--- config.mk ---
export PLATFORM = asap7
export DESIGN_NAME = icache_l1
export DESIGN_NICKNAME = d
export VERILOG_FILES = /design/src/rtl/lc3b_types.sv /design/src/rtl/icache_array.sv /design/src/rtl/icache_l1.sv
export SDC_FILE = /design/constraint.sdc
export NUM_CORES = 1
export LEC_CHECK = 0
export ABC_AREA = 1
export BUFFER_PORTS_ARGS = -buffer_cell BUFx2_ASAP7_75t_R
export CORE_MARGIN = 0.75
export CORE_UTILIZATION = 35
export CORNER = BC
export DETAILED_ROUTE_END_ITERATION = 8
export GPL_TIMING_DRIVEN = 0
export HOLD_SLACK_MARGIN = 15.0
export PLACE_DENSITY = 0.53
export SETUP_SLACK_MARGIN = 30.0
export SLEW_MARGIN = 20
export SYNTH_ARGS = -nofsm -noshare
export SYNTH_HDL_FRONTEND = slang
export SYNTH_SLANG_ARGS = --single-unit
--- constraint.sdc ---
# times in ps, capacitances in fF
create_clock -name clk -period 641 [get_ports clk]
set_input_delay 192.3 -clock clk [delete_from_list [all_inputs] [get_ports clk]]
set_output_delay 192.3 -clock clk [all_outputs]
set_load 1 [all_outputs]
--- src/rtl/lc3b_types.sv ---
// lc3b_types: shared word, cache-line and icache FSM state types.
package lc3b_types;
  typedef logic [15:0] lc3b_word;
  typedef logic [127:0] lc3b_cacheline;
  typedef enum logic {IDLE, FILL} icache_state_t;
endpackage

--- src/rtl/icache_array.sv ---
// icache_array: per-set valid/tag/line storage in flops with combinational read.
module icache_array
  import lc3b_types::*;
#(
  parameter int SETS = 8,
  parameter int INDEX_W = $clog2(SETS),
  parameter int TAG_W = 12 - INDEX_W
) (
  input  logic               clk,
  input  logic               rst_n,
  input  logic [INDEX_W-1:0] index,
  input  logic               we,
  input  logic [TAG_W-1:0]   wtag,
  input  lc3b_cacheline      wline,
  input  logic               inv_all,
  output logic               valid,
  output logic [TAG_W-1:0]   tag,
  output lc3b_cacheline      line
);
  logic [SETS-1:0] valid_q;
  logic [TAG_W-1:0] tags [SETS];
  lc3b_cacheline lines [SETS];
  always_ff @(posedge clk) begin
    if (!rst_n || inv_all) valid_q <= '0;
    else if (we) valid_q[index] <= 1'b1;
  end
  // tag and data arrays are deliberately left unreset
  always_ff @(posedge clk) begin
    if (we) begin
      tags[index] <= wtag;
      lines[index] <= wline;
    end
  end
  assign valid = valid_q[index];
  assign tag = tags[index];
  assign line = lines[index];
endmodule

--- src/rtl/icache_l1.sv ---
// icache_l1: direct-mapped read-only L1 icache, same-cycle hits, 128-bit line refill.
// Optional hit/miss counters enabled by defining ICACHE_PERF_CNT_EN.
module icache_l1
  import lc3b_types::*;
#(
  parameter int SETS = 8
) (
  input  logic          clk,
  input  logic          rst_n,
  input  logic          imem_read,
  input  lc3b_word      imem_address,
  output lc3b_word      imem_rdata,
  output logic          imem_resp,
  input  logic          inv_all,
  output logic          pmem_read,
  output lc3b_word      pmem_address,
  input  lc3b_cacheline pmem_rdata,
  input  logic          pmem_resp
`ifdef ICACHE_PERF_CNT_EN
  ,
  output logic [15:0]   hit_count,
  output logic [15:0]   miss_count
`endif
);
  localparam int INDEX_W = $clog2(SETS);
  localparam int TAG_W = 12 - INDEX_W;
  icache_state_t state;
  lc3b_word miss_addr;
  logic discard, idle, hit, start, install, a_valid, unused;
  logic [INDEX_W-1:0] a_index;
  logic [TAG_W-1:0] a_tag;
  lc3b_cacheline a_line;
  // during FILL the array port addresses the set being refilled
  assign idle = state == IDLE;
  assign a_index = idle ? imem_address[4+:INDEX_W] : miss_addr[4+:INDEX_W];
  assign hit = a_valid && a_tag == imem_address[15-:TAG_W];
  assign imem_resp = rst_n && idle && imem_read && hit && !inv_all;
  assign start = idle && imem_read && !hit && !inv_all;
  assign install = rst_n && !idle && pmem_resp && !discard && !inv_all;
  assign imem_rdata = a_line[{imem_address[3:1], 4'b0}+:16];
  assign pmem_read = rst_n && !idle;
  assign pmem_address = miss_addr;
  assign unused = imem_address[0];
  icache_array #(.SETS(SETS)) u_array (
    .clk(clk),
    .rst_n(rst_n),
    .index(a_index),
    .we(install),
    .wtag(miss_addr[15-:TAG_W]),
    .wline(pmem_rdata),
    .inv_all(inv_all),
    .valid(a_valid),
    .tag(a_tag),
    .line(a_line)
  );
  always_ff @(posedge clk) begin
    if (!rst_n) begin
      state <= IDLE;
      miss_addr <= '0;
      discard <= 1'b0;
    end else if (idle) begin
      if (start) begin
        state <= FILL;
        miss_addr <= {imem_address[15:4], 4'b0};
      end
    end else if (pmem_resp) begin
      state <= IDLE;
      discard <= 1'b0;
    end else if (inv_all) discard <= 1'b1;
  end
`ifdef ICACHE_PERF_CNT_EN
  always_ff @(posedge clk) begin
    if (!rst_n) begin
      hit_count <= '0;
      miss_count <= '0;
    end else begin
      if (imem_resp) hit_count <= hit_count + 16'd1;
      if (start) miss_count <= miss_count + 16'd1;
    end
  end
`endif
endmodule

==> out/qor.csv, run 1 <==
metric,value,unit
outcome,finished with violations,
failing checks,setup timing,
number of synthesized register bits,1118,
final net count,5951,
Worst-Margin Slew,105,ps
MaxCap Viol Count,0,
H-tree Lvls,2,
remaining antenna violation count,0,
RSZ-0062 raised after global routing,yes,
"Req. time, crit path",449,ps
clock-pin transition on the worst setup and hold timing paths,14,ps
dominant synthesized flop cell,DFFHQNx1,
WS Path Type,input pin to output port,
Most common cell on crit path,OAI21x1,
initial core utilization,0.352,
"Critical Path, Cell by Cell",BUFx12f -> NAND2x2 -> OAI21x1 -> BUFx6f -> BUFx12f -> NOR2x2 -> NAND2x2 -> BUFx4f -> BUFx6f -> OAI22x1 -> OAI21x1 -> AOI21x1 -> OAI21x1 -> NAND2x1 -> BUFx3,
largest net degree at the start of global routing,26,
most frequent cells in the layout,"AO21x1, NOR2x1, DFFHQNx1",
"Hold-fix buffers, CTS",0,
Yosys top cell by area,DFFHQNx1,
GRT overflow,0,
CP endpoint kind,output port,
I/O Pins,183,
Syn. warnings,1,
first-pass GRT wire length,38800,um
Clock Tree Buf Depth,3,
ANT cells,0,
layout cell share with drive strength beyond 1,0.205,
maximum VDD drop,0.00377,V
"leading cell type in the layout, fill and taps excluded",AO21x1,
Sink Count,1118,
DR vias,57200,
Critical Path Start Type,input pin,
Slew HR,0.673,
vias per std cell,9.13,
Max Slew Vio Count,0,
"delay-heaviest family, CP",buffers and inverters,
CTS tree,built,
Leak,0.517,uW
input/output buffers,172,
1st-pass router iterations,7,
top-area cell type share of the netlist area,0.447,
WP data arrival,477,ps
DR WL/cell,4.82,um
sequential element share of the synthesized area,0.447,
Post-synth ARST share,0,
worst skew pair latency,83,ps
highest-delay cell along the critical path,BUFx4f,
CTS buffer count,59,
DRT Wirelength,30300,um
Root Buffer,BUFx16f,
crit path buf inv count,6,
"Period Utilization, post-route",1.04,
Fin. Hold Viols,0,
Syn Inst Count,5463,
vias in the first global route,46200,
Final Setup Violations,16,
DRC,0,
P per Cell Area,9280,nW/um2
Die Width,47.1,um
Total Routing Usage GR,0.157,
final HPWL from detailed placement,20300,um
placed cell count,6059,
die height,47.1,um
Tmin final,669,ps
synth unique cells,39,
slowest cell delay on critical path,30,ps
Setup Skew,10.1,ps
post-route insts no fill,6272,
DR iter-0 viols,1203,
WHS,47.9,ps
gpl congestion,0.625,
HP Class,flop to flop,
fmax,1500,MHz
post-route worst setup slack,-27.9,ps
Final Core Density,0.394,
reg2reg setup slack,267,ps
Cell Rows,168,
area grow syn2layout,11.7,%
Die Area,2220,um2
CORE AREA,2070,um2
"Cell Area, Synth",729,um2
Syn Area/Cell,0.133,um2
"critical path fanouts, max",10,
largest cells by area after synthesis,"DFFHQNx1, AO21x1, NOR2x1",
==> path summary, 6_finish.rpt <==
path | from | to | cells past startpoint
worst max-delay path | imem_address[5] | imem_rdata[9] | 15
worst min-delay path | pmem_address[15] | pmem_address[15] | 2
worst max register to register | state | u_array.lines[1][59] | 14
worst min register to register | pmem_address[15] | pmem_address[15] | 2
==> metal layers <==
layer | global-route usage | routed length [um] | vias up
M7 | 0.00191 | 43 | -
M6 | 0.00257 | 53 | 6
M5 | 0.0406 | 1250 | 25
M4 | 0.0749 | 4030 | 539
M3 | 0.306 | 13900 | 4622
M2 | 0.347 | 11000 | 32900
M1 | - | - | 19200
==> registers in the layout (all words and copies together) (netlist names) <==
signal	flops
pmem_address	12
u_array.valid_q	8
u_array.tags	72
u_array.lines	1024
state	1
discard	1
==> cell usage after synthesis, types with 4 or more instances <==
| cell type | count |
|---|---|
| INVx1 | 106 |
| AND3x1 | 52 |
| AO21x1 | 1455 |
| BUFx6f | 9 |
| NOR2x1 | 1417 |
| NOR3x1 | 6 |
| BUFx2 | 357 |
| OA21x2 | 100 |
| OAI22x1 | 81 |
| OR4x1 | 35 |
| NOR2x2 | 13 |
| NAND2x2 | 4 |
| OAI21x1 | 152 |
| AND4x1 | 28 |
| OA22x2 | 168 |
| NAND3x1 | 8 |
| AO31x2 | 6 |
| DFFHQNx1 | 1118 |
| AOI21x1 | 120 |
| NAND2x1 | 60 |
| BUFx3 | 72 |
| BUFx4f | 5 |
| AND2x2 | 27 |
| AOI211x1 | 42 |
| OR5x1 | 4 |
==> cell type report <==
| type | count | area (um2) |
|---|---|---|
| repair buffers | 275 | 25.4 |
| multi-input cells | 3788 | 365 |
| tie cells | 4 | 0.175 |
| well taps | 421 | 12.3 |
| flip-flops and latches | 1118 | 326 |
| clock inverters | 9 | 0.846 |
| fillers | 9911 | 1260 |
| inverters | 109 | 4.91 |
| plain buffers | 447 | 45.8 |
| clock buffers | 101 | 33.8 |
==> worst reg2reg max path: stages, from the launching register on <==
cell      delay (ps)
DFFHQNx2          56
BUFx6f            26
NAND2x2           13
OAI21x1           23
BUFx3             26
NOR2x2            13
NAND2x2           14
BUFx6f            18
BUFx12f           14
BUFx3             16
NOR2x1            16
BUFx2             38
BUFx2             53
NOR2x1            24
AO21x1            17
==> per-stage QoR <==
stage | setup WS (ps) | instance area [um2] | power (uW) | setup TNS, ps
2_1_floorplan | 36.6 | 729 | 4650 | 0
3_3_place_gp | -89.6 | 754 | 4940 | -1224
3_5_place_dp | -88.4 | 754 | 4950 | -1218
4_1_cts | -16.1 | 810 | 7510 | -169
5_1_grt | -27.8 | 815 | 7670 | -361
6_report | -27.9 | 815 | 7560 | -321
==> repair_timing <==
item	in CTS	in global routing
resized for setup	383	48
cloned	8	1
setup endpoints to repair	17	17
hold endpoints to repair	0	0
setup buffers	74	20
pin swaps	98	47
==> logic make-up (layout without fill, tap and decap cells) <==
family                 Yosys count  in the layout  share of synthesized area
AO/OA/AOI/OAI                 2129           2129                      0.295
AND/OR/NAND/NOR               1656           1656                      0.203
flip-flops                    1118           1118                      0.447
buffers and inverters          556            941                     0.0544
XOR/XNOR                         3              3                   0.000660
other                            1              4                  0.0000600
==> power by group <==
group          total (uW)  switching [uW]  leakage [uW]  internal, uW
sequential           3490             284         0.148          3200
combinational        1490             715         0.335           772
clock                2580            1010        0.0350          1570
total                7560            2010         0.517          5550
Note: power is estimated with default switching activity, not from simulation.
==> run 2: changes to the inputs <==
--- a/config.mk
+++ b/config.mk
@@ -7,6 +7,7 @@
 export LEC_CHECK = 0
 export ABC_AREA = 1
 export BUFFER_PORTS_ARGS = -buffer_cell BUFx2_ASAP7_75t_R
+export CORE_ASPECT_RATIO = 0.9
 export CORE_MARGIN = 0.75
 export CORE_UTILIZATION = 35
 export CORNER = BC
==> out/qor.csv, run 2 (synthesis gave the netlist of run 1 again) <==
metric,value,unit
Max Slew Vio Count,0,
H-tree Lvls,2,
Clock power frac,0.329,
maximum VDD drop,0.00565,V
DR vias,57900,
first-pass GRT wire length,38900,um
ANT cells,0,
"critical path fanouts, max",8,
RSZ-0062 raised after global routing,yes,
Clock Tree Buf Depth,3,
input/output buffers,172,
Largest register FFs,1024,
"Req. time, crit path",449,ps
DRT M2 WL,11300,um
fmax,1480,MHz
MaxCap Viol Count,0,
"Period Utilization, post-route",1.05,
Final Core Density,0.391,
largest net degree at the start of global routing,26,
Total Routing Usage GR,0.157,
remaining antenna violation count,0,
outcome,finished with violations,
Setup Skew,13.9,ps
Fin. Hold Viols,0,
I/O Pins,183,
DRC,0,
"Hold-fix buffers, CTS",0,
initial core utilization,0.351,
final instance area,811,um2
Final Setup Violations,16,
Die Width,49.6,um
vias in the first global route,45800,
Placement Cell Area,754,um2
CORE AREA,2080,um2
clock-pin transition on the worst setup and hold timing paths,14,ps
CP endpoint kind,output port,
most frequent cells in the layout,"AO21x1, NOR2x1, DFFHQNx1",
area grow syn2layout,11.2,%
Die Area,2220,um2
P per Cell Area,9160,nW/um2
reg2reg setup slack,260,ps
DR iter-0 viols,1199,
Switching Fraction,0.273,
P_sw,2030,uW
Place WS,-100,ps
die height,44.8,um
WS Path Type,input pin to output port,
Reg with most FFs,u_array.lines,
1st-pass router iterations,5,
layout cell share with drive strength beyond 1,0.204,
WP data arrival,484,ps
Root Buffer,BUFx16f,
hold path endpoint,u_array.valid_q[0],
M3 Wirelength,13500,um
CTS buffer count,58,
"leading cell type in the layout, fill and taps excluded",AO21x1,
final HPWL from detailed placement,20400,um
GRT overflow,0,
Cell Rows,160,
combinational fraction of design power,0.202,
Leak,0.513,uW
Worst-Margin Slew,110,ps
hold depth,2,
Critical Path Start Type,input pin,
r2r endpoint,u_array.lines[2][62],
CTS tree,built,
WL M4,4340,um
HP Class,flop to flop,
final net count,5958,
Worst Reg-to-Reg Cells,13,
worst skew pair latency,86,ps
DRT Wirelength,30600,um
Tmin final,676,ps
sequential fraction of design power,0.469,
Slew HR,0.657,
vias per std cell,9.26,
P_int,5400,uW
DR WL/cell,4.88,um
gpl congestion,0.673,
failing checks,setup timing,
worst hold start,u_array.valid_q[0],
Sink Count,1118,
reg-to-reg startpoint,state,
WHS,48.0,ps
post-route worst setup slack,-35.2,ps
-- run 2: cell count changes in the layout (fill, tap and decap cells not counted), sizes merged --
cell	change
INV	+8
BUF	-5
CKINVDC	+1
-- run 2: worst max path at each step --
stage                     endpoint  slack [ps]  cells past startpoint            start
floorplan            imem_rdata[3]          37                     13  imem_address[4]
global placement    imem_rdata[12]        -102                     16  imem_address[5]
detailed placement  imem_rdata[12]        -100                     16  imem_address[5]
CTS                  imem_rdata[3]         -22                     16  imem_address[5]
global route        imem_rdata[12]         -31                     16  imem_address[5]
finish               imem_rdata[6]         -35                     15  imem_address[5]
-- run 2: per-stage QoR --
stage          setup TNS, ps  instances  total power [uW]
6_report                -407       6256              7430
5_1_grt                 -402       6256              7540
4_1_cts                 -220       6215              7370
3_5_place_dp           -1278       6039              4960
3_3_place_gp           -1286       6039              4950
2_1_floorplan              0       5466              4650
-- run 2: cell type report --
class / count / area (um2)
buffer: 447 / 44.8
clock buffer: 88 / 30.2
clock inverter: 18 / 2.06
fill: 9895 / 1270
inverter: 109 / 4.91
multi-input combinational: 3788 / 365
sequential: 1118 / 326
tap: 401 / 11.7
tie: 4 / 0.175
timing repair buffer: 283 / 26.0
-- run 2: power by group through the flow --
stage / Clock (uW) / Sequential, uW / Combinational (uW)
final: 2440 / 3480 / 1500
after global routing: 2510 / 3500 / 1540
after CTS: 2440 / 3480 / 1450
after detailed placement: 0 / 3570 / 1380
after global placement: 0 / 3570 / 1380
after floorplan: 0 / 3540 / 1110
-- run 2: timing repair --
action / CTS / global route
pin swaps: 79 / 71
endpoints found under the setup margin: 17 / 17
setup buffers: 65 / 38
gates cloned: 5 / 3
gates resized for setup: 332 / 67
-- run 2: critical path: stages --
cell and delay, ps:
BUFx12f 10, NAND2x2 5, OAI21x1 10, BUFx6f 19
BUFx12f 14, NOR2x2 11, NAND2x2 19, BUFx6f 21
BUFx12f 16, OA22x2 27, AND4x2 31, AOI211x1 20
OAI21x1 17, NAND2x1 16, BUFx3 18
-- run 2: layer usage --
layer  up-vias  GRT usage  share of wire
M1       19200          -              -
M2       33100      0.359           0.37
M3        4948      0.292           0.44
M4         621     0.0780           0.14
M5          66     0.0416          0.040
M6          14    0.00129         0.0036
M7           -    0.00371         0.0030
==> run 3: changes to the inputs <==
==> constraint.sdc (replaced) <==
# times in ps, capacitances in fF
create_clock -name clk -period 708 [get_ports clk]
set_input_delay 212.4 -clock clk [delete_from_list [all_inputs] [get_ports clk]]
set_output_delay 212.4 -clock clk [all_outputs]
set_load 1 [all_outputs]
==> out/qor.csv, run 3 (synthesis gave the netlist of run 1 again) <==
metric,value,unit
outcome,finished with violations,
failing checks,setup timing,
Final Setup Violations,11,
Largest register FFs,1024,
Tot Pwr,6730,uW
"delay-heaviest family, CP",buffers and inverters,
gpl congestion,0.673,
RSZ-0062 raised after global routing,yes,
"Period Utilization, post-route",1.01,
clock-pin transition on the worst setup and hold timing paths,17,ps
most frequent cells in the layout,"AO21x1, NOR2x1, DFFHQNx1",
WP data arrival,504,ps
hold path endpoint,pmem_address[15],
worst skew pair latency,87,ps
DR WL/cell,4.90,um
post-route insts no fill,6256,
Final Core Density,0.390,
maximum VDD drop,0.00472,V
reg-to-reg startpoint,state,
input/output buffers,172,
DRC,0,
CTS buffer count,58,
DR iter-0 viols,1218,
final instance area,810,um2
WHS,48.1,ps
H-tree Lvls,2,
MaxCap Viol Count,0,
Most common cell on crit path,BUFx12f,
Total Routing Usage GR,0.158,
vias in the first global route,45900,
WS Path Type,input pin to output port,
"Hold-fix buffers, CTS",0,
Cell Rows,160,
die height,44.8,um
CORE AREA,2080,um2
P per Cell Area,8300,nW/um2
Leak,0.512,uW
largest net degree at the start of global routing,26,
I/O Pins,183,
Fill cells,9907,
hold depth,2,
Clock Tree Buf Depth,3,
crit path buf inv count,7,
post-route worst setup slack,-7.97,ps
HP Class,flop to flop,
Placement Cell Area,754,um2
"leading cell type in the layout, fill and taps excluded",AO21x1,
Max Slew Vio Count,0,
"critical path fanouts, max",6,
worst hold start,pmem_address[15],
GRT overflow,0,
first-pass GRT wire length,39000,um
Root Buffer,BUFx16f,
Sink Count,1118,
initial core utilization,0.351,
Tmin final,716,ps
Worst-Margin Slew,111,ps
DR vias,57900,
highest-delay cell along the critical path,AND4x1,
slowest cell delay on critical path,28,ps
vias per std cell,9.25,
Critical Path Start Type,input pin,
final net count,5958,
Die Area,2220,um2
ANT cells,0,
placed cell count,6039,
final HPWL from detailed placement,20400,um
fmax,1400,MHz
DRT Wirelength,30700,um
Setup Skew,15.0,ps
layout cell share with drive strength beyond 1,0.204,
"Critical Path, Cell by Cell",BUFx4f -> NAND2x1 -> OAI21x1 -> BUFx3 -> BUFx12f -> NOR2x2 -> NAND2x2 -> BUFx6f -> BUFx12f -> BUFx12f -> NOR2x1 -> NOR2x1 -> AND4x1 -> AOI211x1 -> OAI21x1 -> NAND2x1 -> BUFx3,
Worst Reg-to-Reg Cells,12,
r2r endpoint,u_array.lines[5][87],
CTS tree,built,
CP endpoint kind,output port,
area grow syn2layout,11.1,%
Die Width,49.6,um
Fin. Hold Viols,0,
Reg with most FFs,u_array.lines,
1st-pass router iterations,6,
Slew HR,0.654,
reg2reg setup slack,320,ps
remaining antenna violation count,0,
"Req. time, crit path",496,ps
## run 3: changes by cell type in the layout (fill, tap and decap cells not counted), moves of 3 or more
cell | before | now
BUFx3 | 153 | 140
AND3x4 | 4 | 1
BUFx12f | 47 | 43
BUFx2 | 436 | 445
BUFx4f | 40 | 43
## run 3: through the flow
| stage | TNS [ps] | worst slack (ps) |
|---|---|---|
| CTS | 0 | 6.06 |
| finish | -33.7 | -7.97 |
| floorplan | 0 | 63.4 |
| global placement | -857 | -75.1 |
| global route | -42.3 | -6.30 |
| detailed placement | -849 | -73.4 |
## run 3: worst max-delay path by stage
stage                     depth (start not counted)             from             end  slack [ps]
after global routing                             15  imem_address[6]  imem_rdata[12]          -6
after CTS                                         9  imem_address[1]   imem_rdata[0]           6
after global placement                           16  imem_address[5]  imem_rdata[12]         -75
after detailed placement                         16  imem_address[5]  imem_rdata[12]         -73
after floorplan                                  13  imem_address[4]   imem_rdata[3]          63
final                                            17  imem_address[6]   imem_rdata[4]          -8
## run 3: layout make-up
class,count,area [um2],share of cell area
multi-input cells,3788,365,0.450
flip-flops and latches,1118,326,0.402
plain buffers,447,44.3,0.0547
clock buffers,88,30.2,0.0372
repair buffers,283,26.1,0.0322
well taps,401,11.7,0.0144
inverters,109,4.90,0.00604
clock inverters,18,2.06,0.00254
tie cells,4,0.175,0.000216
## run 3: report_power, final
group | switching [uW] | internal (uW) | leakage [uW] | total [uW]
Sequential | 256 | 2900 | 0.148 | 3150
Combinational | 659 | 698 | 0.332 | 1360
Clock | 927 | 1290 | 0.0322 | 2210
Total | 1840 | 4880 | 0.512 | 6730
## run 3: worst register-to-register path: stages, from the launching register on
cell	delay, ps
DFFHQNx2	54
NOR2x2	25
INVx1	36
NAND2x2	29
NAND2x2	33
BUFx12f	21
BUFx3	18
BUFx4f	19
NOR2x1	20
BUFx2	36
BUFx3	46
NOR2x1	20
AO21x1	13
## run 3: metal layers
metal | wire, um | track usage
M6 | 88 | 0.00300
M2 | 11300 | 0.357
M7 | 105 | 0.00455
M4 | 4460 | 0.0811
M5 | 1280 | 0.0431
M3 | 13400 | 0.291
## run 3: timing repair
action | 4_1_cts | 5_1_grt
hold endpoints to repair | 0 | 0
resized for setup | 324 | 62
setup buffers | 71 | 29
cloned | 7 | 4
pin swaps | 70 | 63
setup endpoints to repair | 16 | 16
